$ cat src/rtl/ysyx_210238_wb_unit_pkg.sv
// Shared definitions for the writeback unit: load size encodings, register
// address width and the {rd, data} writeback entry layout.
package ysyx_210238_wb_unit_pkg;

  localparam int REG_ADDR_W = 5;
  localparam int WB_XLEN    = 64;

  typedef enum logic [1:0] {
    SZ_B = 2'd0,
    SZ_H = 2'd1,
    SZ_W = 2'd2,
    SZ_D = 2'd3
  } lsu_size_e;

  // Entry layout as stored in the LSU FIFO: rd in the upper bits, data below.
  typedef struct packed {
    logic [REG_ADDR_W-1:0] rd;
    logic [WB_XLEN-1:0]    data;
  } wb_entry_t;

endpackage

$ cat src/rtl/ysyx_210238_wb_fifo.sv
// Small synchronous FIFO (power-of-two depth >= 2) holding buffered load
// results; the caller never pushes when full nor pops when empty.
module ysyx_210238_wb_fifo #(
  parameter  int WIDTH = 69,
  parameter  int DEPTH = 2,
  localparam int PTR_W = $clog2(DEPTH),
  localparam int CNT_W = PTR_W + 1
) (
  input  logic             clk,
  input  logic             rst_n,
  input  logic             push,
  input  logic [WIDTH-1:0] push_data,
  input  logic             pop,
  output logic [WIDTH-1:0] pop_data,
  output logic             full,
  output logic             empty,
  output logic [CNT_W-1:0] count
);

  localparam logic [PTR_W-1:0] PTR_ONE  = PTR_W'(1);
  localparam logic [CNT_W-1:0] CNT_ONE  = CNT_W'(1);
  localparam logic [CNT_W-1:0] CNT_FULL = CNT_W'(DEPTH);

  logic [WIDTH-1:0] mem [DEPTH];
  logic [PTR_W-1:0] wr_ptr;
  logic [PTR_W-1:0] rd_ptr;

  always_ff @(posedge clk) begin
    if (push) mem[wr_ptr] <= push_data;
  end

  always_ff @(posedge clk) begin
    if (!rst_n) begin
      wr_ptr <= '0;
      rd_ptr <= '0;
      count  <= '0;
    end else begin
      if (push) wr_ptr <= wr_ptr + PTR_ONE;
      if (pop)  rd_ptr <= rd_ptr + PTR_ONE;
      case ({push, pop})
        2'b10:   count <= count + CNT_ONE;
        2'b01:   count <= count - CNT_ONE;
        default: count <= count;
      endcase
    end
  end

  assign pop_data = mem[rd_ptr];
  assign full     = (count == CNT_FULL);
  assign empty    = (count == '0);

endmodule

$ cat src/rtl/ysyx_210238_wb_unit.sv
// Writeback unit: arbitrates ALU and buffered LSU results onto one registered
// register-file write port and tracks pending writes. Optional perf counters
// are enabled with YSYX_210238_WB_PERF_CNT_EN.
module ysyx_210238_wb_unit
  import ysyx_210238_wb_unit_pkg::*;
#(
  parameter int XLEN           = 64,
  parameter int LSU_FIFO_DEPTH = 2
) (
  input  logic                  clk,
  input  logic                  rst_n,
  // Handshakes: a source transfers in a cycle where valid & ready are both
  // high; ready never depends on the same source's valid.
  input  logic                  i_alu_valid,
  output logic                  o_alu_ready,
  input  logic [REG_ADDR_W-1:0] i_alu_rd,
  input  logic [XLEN-1:0]       i_alu_data,
  input  logic                  i_lsu_valid,
  output logic                  o_lsu_ready,
  input  logic [REG_ADDR_W-1:0] i_lsu_rd,
  input  logic [XLEN-1:0]       i_lsu_data,
  input  logic [1:0]            i_lsu_size,
  input  logic                  i_lsu_unsigned,
  input  logic                  i_issue_valid,
  input  logic [REG_ADDR_W-1:0] i_issue_rd,
  input  logic [REG_ADDR_W-1:0] i_rs1_addr,
  input  logic [REG_ADDR_W-1:0] i_rs2_addr,
  output logic                  o_rs1_busy,
  output logic                  o_rs2_busy,
  output logic                  o_wen,
  output logic [REG_ADDR_W-1:0] o_addr,
  output logic [XLEN-1:0]       o_wdata
`ifdef YSYX_210238_WB_PERF_CNT_EN
  ,
  output logic [63:0]           o_wb_cnt,
  output logic [63:0]           o_alu_stall_cnt
`endif
);

  localparam int ENT_W = REG_ADDR_W + XLEN;
  localparam int CNT_W = $clog2(LSU_FIFO_DEPTH) + 1;
  localparam int NREGS = 1 << REG_ADDR_W;

  logic [ENT_W-1:0]      push_ent;
  logic [ENT_W-1:0]      head_ent;
  logic                  fifo_full;
  logic                  fifo_empty;
  logic [CNT_W-1:0]      fifo_count;
  logic                  lsu_push;
  logic                  fifo_pop;
  logic [XLEN-1:0]       lsu_ext;
  logic                  sel_valid;
  logic [REG_ADDR_W-1:0] sel_rd;
  logic [XLEN-1:0]       sel_data;
  logic                  sel_write;
  logic [NREGS-1:0]      busy_q;
  logic [NREGS-1:0]      busy_d;

  // Loads are older than anything the ALU is offering, so the ALU waits
  // until the FIFO has fully drained.
  assign o_lsu_ready = ~fifo_full;
  assign o_alu_ready = fifo_empty;
  assign lsu_push    = i_lsu_valid & ~fifo_full;
  assign fifo_pop    = ~fifo_empty;

  always_comb begin
    lsu_ext = i_lsu_data;
    case (lsu_size_e'(i_lsu_size))
      SZ_B:    lsu_ext = {{(XLEN-8){~i_lsu_unsigned & i_lsu_data[7]}}, i_lsu_data[7:0]};
      SZ_H:    lsu_ext = {{(XLEN-16){~i_lsu_unsigned & i_lsu_data[15]}}, i_lsu_data[15:0]};
      SZ_W:    lsu_ext = {{(XLEN-32){~i_lsu_unsigned & i_lsu_data[31]}}, i_lsu_data[31:0]};
      default: lsu_ext = i_lsu_data;
    endcase
  end

  assign push_ent = {i_lsu_rd, lsu_ext};

  ysyx_210238_wb_fifo #(
    .WIDTH (ENT_W),
    .DEPTH (LSU_FIFO_DEPTH)
  ) u_fifo (
    .clk       (clk),
    .rst_n     (rst_n),
    .push      (lsu_push),
    .push_data (push_ent),
    .pop       (fifo_pop),
    .pop_data  (head_ent),
    .full      (fifo_full),
    .empty     (fifo_empty),
    .count     (fifo_count)
  );

  always_comb begin
    sel_valid = 1'b0;
    sel_rd    = '0;
    sel_data  = '0;
    if (!fifo_empty) begin
      sel_valid = 1'b1;
      sel_rd    = head_ent[ENT_W-1:XLEN];
      sel_data  = head_ent[XLEN-1:0];
    end else if (i_alu_valid) begin
      sel_valid = 1'b1;
      sel_rd    = i_alu_rd;
      sel_data  = i_alu_data;
    end
  end

  // rd=0 results are consumed but never reach the register file.
  assign sel_write = sel_valid & (sel_rd != '0);

  always_ff @(posedge clk) begin
    if (!rst_n) begin
      o_wen   <= 1'b0;
      o_addr  <= '0;
      o_wdata <= '0;
    end else begin
      o_wen <= sel_write;
      if (sel_write) begin
        o_addr  <= sel_rd;
        o_wdata <= sel_data;
      end
    end
  end

  // A new issue to the register being written back wins over the clear.
  always_comb begin
    busy_d = busy_q;
    if (o_wen) busy_d[o_addr] = 1'b0;
    if (i_issue_valid && (i_issue_rd != '0)) busy_d[i_issue_rd] = 1'b1;
  end

  always_ff @(posedge clk) begin
    if (!rst_n) busy_q <= '0;
    else        busy_q <= busy_d;
  end

  assign o_rs1_busy = busy_q[i_rs1_addr] & ~(o_wen & (o_addr == i_rs1_addr));
  assign o_rs2_busy = busy_q[i_rs2_addr] & ~(o_wen & (o_addr == i_rs2_addr));

  always_ff @(posedge clk) begin
    if (rst_n) assert (fifo_count <= CNT_W'(LSU_FIFO_DEPTH));
  end

`ifdef YSYX_210238_WB_PERF_CNT_EN
  always_ff @(posedge clk) begin
    if (!rst_n) begin
      o_wb_cnt        <= '0;
      o_alu_stall_cnt <= '0;
    end else begin
      if (o_wen) o_wb_cnt <= o_wb_cnt + 64'd1;
      if (i_alu_valid & ~o_alu_ready) o_alu_stall_cnt <= o_alu_stall_cnt + 64'd1;
    end
  end
`endif

endmodule

$ cat config.mk
export PLATFORM = asap7
export DESIGN_NAME = ysyx_210238_wb_unit
export DESIGN_NICKNAME = d
export VERILOG_FILES = /design/src/rtl/ysyx_210238_wb_unit_pkg.sv /design/src/rtl/ysyx_210238_wb_fifo.sv /design/src/rtl/ysyx_210238_wb_unit.sv
export SDC_FILE = /design/constraint.sdc
export NUM_CORES = 1
export LEC_CHECK = 0
export ABC_CLOCK_PERIOD_IN_PS = 360
export BUFFER_PORTS_ARGS = -buffer_cell BUFx2_ASAP7_75t_R
export CAP_MARGIN = 0
export CORE_MARGIN = 1.2
export CORE_UTILIZATION = 55
export CORNER = BC
export CTS_CLUSTER_SIZE = 16
export DETAILED_ROUTE_END_ITERATION = 10
export PLACE_DENSITY = 0.79
export SYNTH_ARGS = -nofsm -noshare
export SYNTH_HDL_FRONTEND = slang
export SYNTH_SLANG_ARGS = --single-unit
$ cat constraint.sdc
# times in ps, capacitances in fF
create_clock -name clk -period 360 [get_ports clk]
set_input_delay 108 -clock clk [delete_from_list [all_inputs] [get_ports clk]]
set_output_delay 108 -clock clk [all_outputs]
set_load 2 [all_outputs]
==> results.md <==
* Outcome: finished with violations
* Failing checks: setup timing
* Worst path buffer plus inverter count at 3
* Cts hold-fix bufs at 0
* Sink Count at 245
* Critical Path Stages at 8
* # rows at 68
* R2r worst-path depth at 6
* FMAX at 2770 MHz
* Post-synth ARST share at 0%
* Clock Root Buffer: BUFx4
* #FFs+latches synth at 245
* Clock latency at the later pin of the worst-skew pair at 75 ps
* Final instance count without filler cells at 1866
* Placed insts at 1811
* Die Height at 20.9 um
* Max cap viols at 0
* Synth area leader: DFFHQNx1
* Fin Hold WS at 38.3 ps
* PD cells at 13700 nW/um^2
* Post-layout util at 63.0%
* Mean Syn Cell Area at 0.124 sq um
* Clock transition at path regs at 11 ps
* Sequential area share after synthesis at 37.9%
* Synth cell types at 30
* Die width at 20.9 um
* Synth top area share at 37.9%
* RSZ-0062 raised after global routing: true
* Slew @ Worst Pin at 156 ps
* CTS H-Tree Depth at 1
* Area delta synth->final at 13.2%
* Hpwl dp at 3070 um
* Ys flop type: DFFHQNx1
* Leakage power at 134 nW
* Max Slew Vio Count at 0
* Total grt overflow at 0
* CP top delay family: compound AO/OA/AOI/OAI gates
* Worst min path class: reg2reg
* Final worst slack at -0.730 ps
* CP max-delay cell: OA211x2
* Antenna cells at 0
* First-pass GRT wire length at 6710 um
* TritonCTS clock tree: built
* Synth warn at 1
* Initial core utilization at 55.6%
* Crit path kind: in2out
* Layout cell share with drive strength beyond 1 at 39.0%
* DRT M2 WL at 1640 um
* Critical R2R Capture: o_wdata[57]$_SDFFE_PN0P_
* Largest stage delay, worst path at 25 ps
* Final Power at 2.93 mW
* R2R setup slack at 96 ps
* Fill cell count at 1809
* Post-DP Area at 206 sq um
* Core box area at 339 sq um
* Worst Path Max Fanout at 7
* CP cell instances: BUFx4f -> BUFx6f -> NAND2x1 -> OA211x2 -> OR3x1 -> OA211x2 -> OA211x2 -> BUFx3
* # IOs at 235
* Post-route DRC violation count at 0
* CP Launch Type: input pin
* Final setup vio count at 1
* WL/cell at 2.31 um
* Routed via count at 14227
* Synthesized instance count at 1519
* Synth area leaders: DFFHQNx1 (38%), AO21x1 (8.6%), NAND2x1 (8.4%), OA21x2 (5.7%), AND3x1 (5.5%)
* Cell mode on critical path: OA211x2
* Crit path capture: o_rs2_busy
* TNS Setup at -0.730 ps
* Via/cell ratio at 7.62
* Vias in the first global route at 13312
* Final Critical Period at 361 ps
* Final nets at 1874
* Full die area at 437 sq um
* DR pass1 iterations at 4
* Clock Path Buffers at 3
* Origin of the critical flop-to-flop path: u_fifo.count[0]$_SDFFE_PN0P_
* Clock Skews at 5.65 ps
* Final Hold Viols at 0
* Mapped Area at 189 sq um
* Largest net degree at the start of global routing at 71
* Gpl congestion at 0.582
* CTS buffer count at 28
* Critical path origin: i_rs2_addr[1]
* Peak VDD IR at 0.00371 V
* M4 Routed Length at 490 um
* Slew Limit Headroom at 51.2%
* Period utilization at 100%
* Worst Path Required at 252 ps
* Post-Route WL at 4310 um
* Total track usage at 11.6%
* Initial DRC Count at 276
* Buffers on Ports at 234
* Syn Nets at 1680
* DRT antenna net count at 0
* CP endpoint kind: primary output
* Dpl ws at -12.2 ps
* Critical path arrival at 253 ps
* WL M3 at 2010 um
* Post-route cell area at 213 sq um
sequential cells by signal, summed over array words and instances (netlist names), named ones only:
signal         flops
u_fifo.mem       138
o_wdata           64
busy_q            32
o_addr             5
u_fifo.count       2
o_wen              1
u_fifo.rd_ptr      1
u_fifo.wr_ptr      1
Yosys cell counts (43+ instances only):
master	n
AND3x1	119
AO21x1	185
BUFx2	114
DFFHQNx1	245
INVx1	140
NAND2x1	182
NOR2x1	86
OA211x2	88
OA21x2	105
OA31x2	43
OAI21x1	44
OR2x2	47
power breakdown:
group	leakage (nW)	total (mW)	switching, mW	internal (mW)
registers	38.3	1.35	0.110	1.24
logic	89.8	0.735	0.333	0.401
clock network	5.87	0.842	0.363	0.478
final cells by class:
class / count / area [sq um] / share of cell area (%)
Clock inverter: 1 / 0.0729 / 0.0341
Timing Repair Buffer: 293 / 23.5 / 11.0
Tap cell: 136 / 3.97 / 1.86
Sequential cell: 245 / 71.5 / 33.5
Clock buffer: 46 / 6.90 / 3.23
Multi-Input combinational cell: 1004 / 101 / 47.5
Inverter: 141 / 6.24 / 2.92
cell usage in the layout, fill, tap and decap left out, types with 6 or more instances in the layout:
cell / synthesis / final
BUFx2: 114 / 240
DFFHQNx1: 245 / 239
AO21x1: 185 / 185
NAND2x1: 182 / 181
INVx1: 140 / 136
AND3x1: 119 / 119
OA21x2: 105 / 105
OA211x2: 88 / 88
NOR2x1: 86 / 86
OR2x2: 47 / 47
OAI21x1: 44 / 44
OA31x2: 43 / 43
BUFx3: 13 / 42
BUFx8: 0 / 25
AND2x2: 24 / 24
OR4x1: 24 / 24
BUFx6f: 1 / 20
OR3x1: 20 / 18
XNOR2x2: 11 / 11
AND4x1: 6 / 6
DFFHQNx2: 0 / 6
BUFx4f: 1 / 6
what timing repair did:
| action | CTS | global route |
|---|---|---|
| endpoints found under the setup margin | 2 | 2 |
| gates resized for setup | 17 | 1 |
| pin swaps | 3 | 11 |
| gates cloned | 3 | 0 |
| setup buffers | 5 | 0 |
worst min path at each step:
stage / startpoint / end / slack, ps / depth (start not counted)
after CTS: busy_q[0]$_SDFF_PN0_ / busy_q[0]$_SDFF_PN0_ / 38 / 1
final: busy_q[0]$_SDFF_PN0_ / busy_q[0]$_SDFF_PN0_ / 38 / 1
after global routing: busy_q[0]$_SDFF_PN0_ / busy_q[0]$_SDFF_PN0_ / 40 / 1
after floorplan: busy_q[0]$_SDFF_PN0_ / busy_q[0]$_SDFF_PN0_ / 36 / 1
after global placement: busy_q[0]$_SDFF_PN0_ / busy_q[0]$_SDFF_PN0_ / 36 / 1
after detailed placement: busy_q[0]$_SDFF_PN0_ / busy_q[0]$_SDFF_PN0_ / 38 / 1
worst register-to-register path, stage by stage, from the launching register on:
cell and delay, ps:
DFFHQNx1 46, NAND2x2 50, AOI211x1 23, AO31x2 51, BUFx6f 46, NAND2x1 17, OA211x2 20
per-layer routing:
layer | global-route usage [%] | up-vias | share of wire, %
M7 | 0 | - | 0
M4 | 3.11 | 171 | 11
M1 | - | 5533 | -
M2 | 27.4 | 7585 | 38
M3 | 23.1 | 938 | 47
M6 | 0 | 0 | 0
M5 | 2.88 | 0 | 4.1
cells by family (layout without fill, tap and decap cells):
family | after synthesis | count (layout) | synth area share [%]
xor+xnor | 11 | 11 | 0.936
simple gates | 511 | 511 | 24.0
buf+inv | 270 | 481 | 8.43
compound gates | 482 | 482 | 28.8
flops | 245 | 245 | 37.9
No activity file was read; power rests on OpenSTA's default activity.
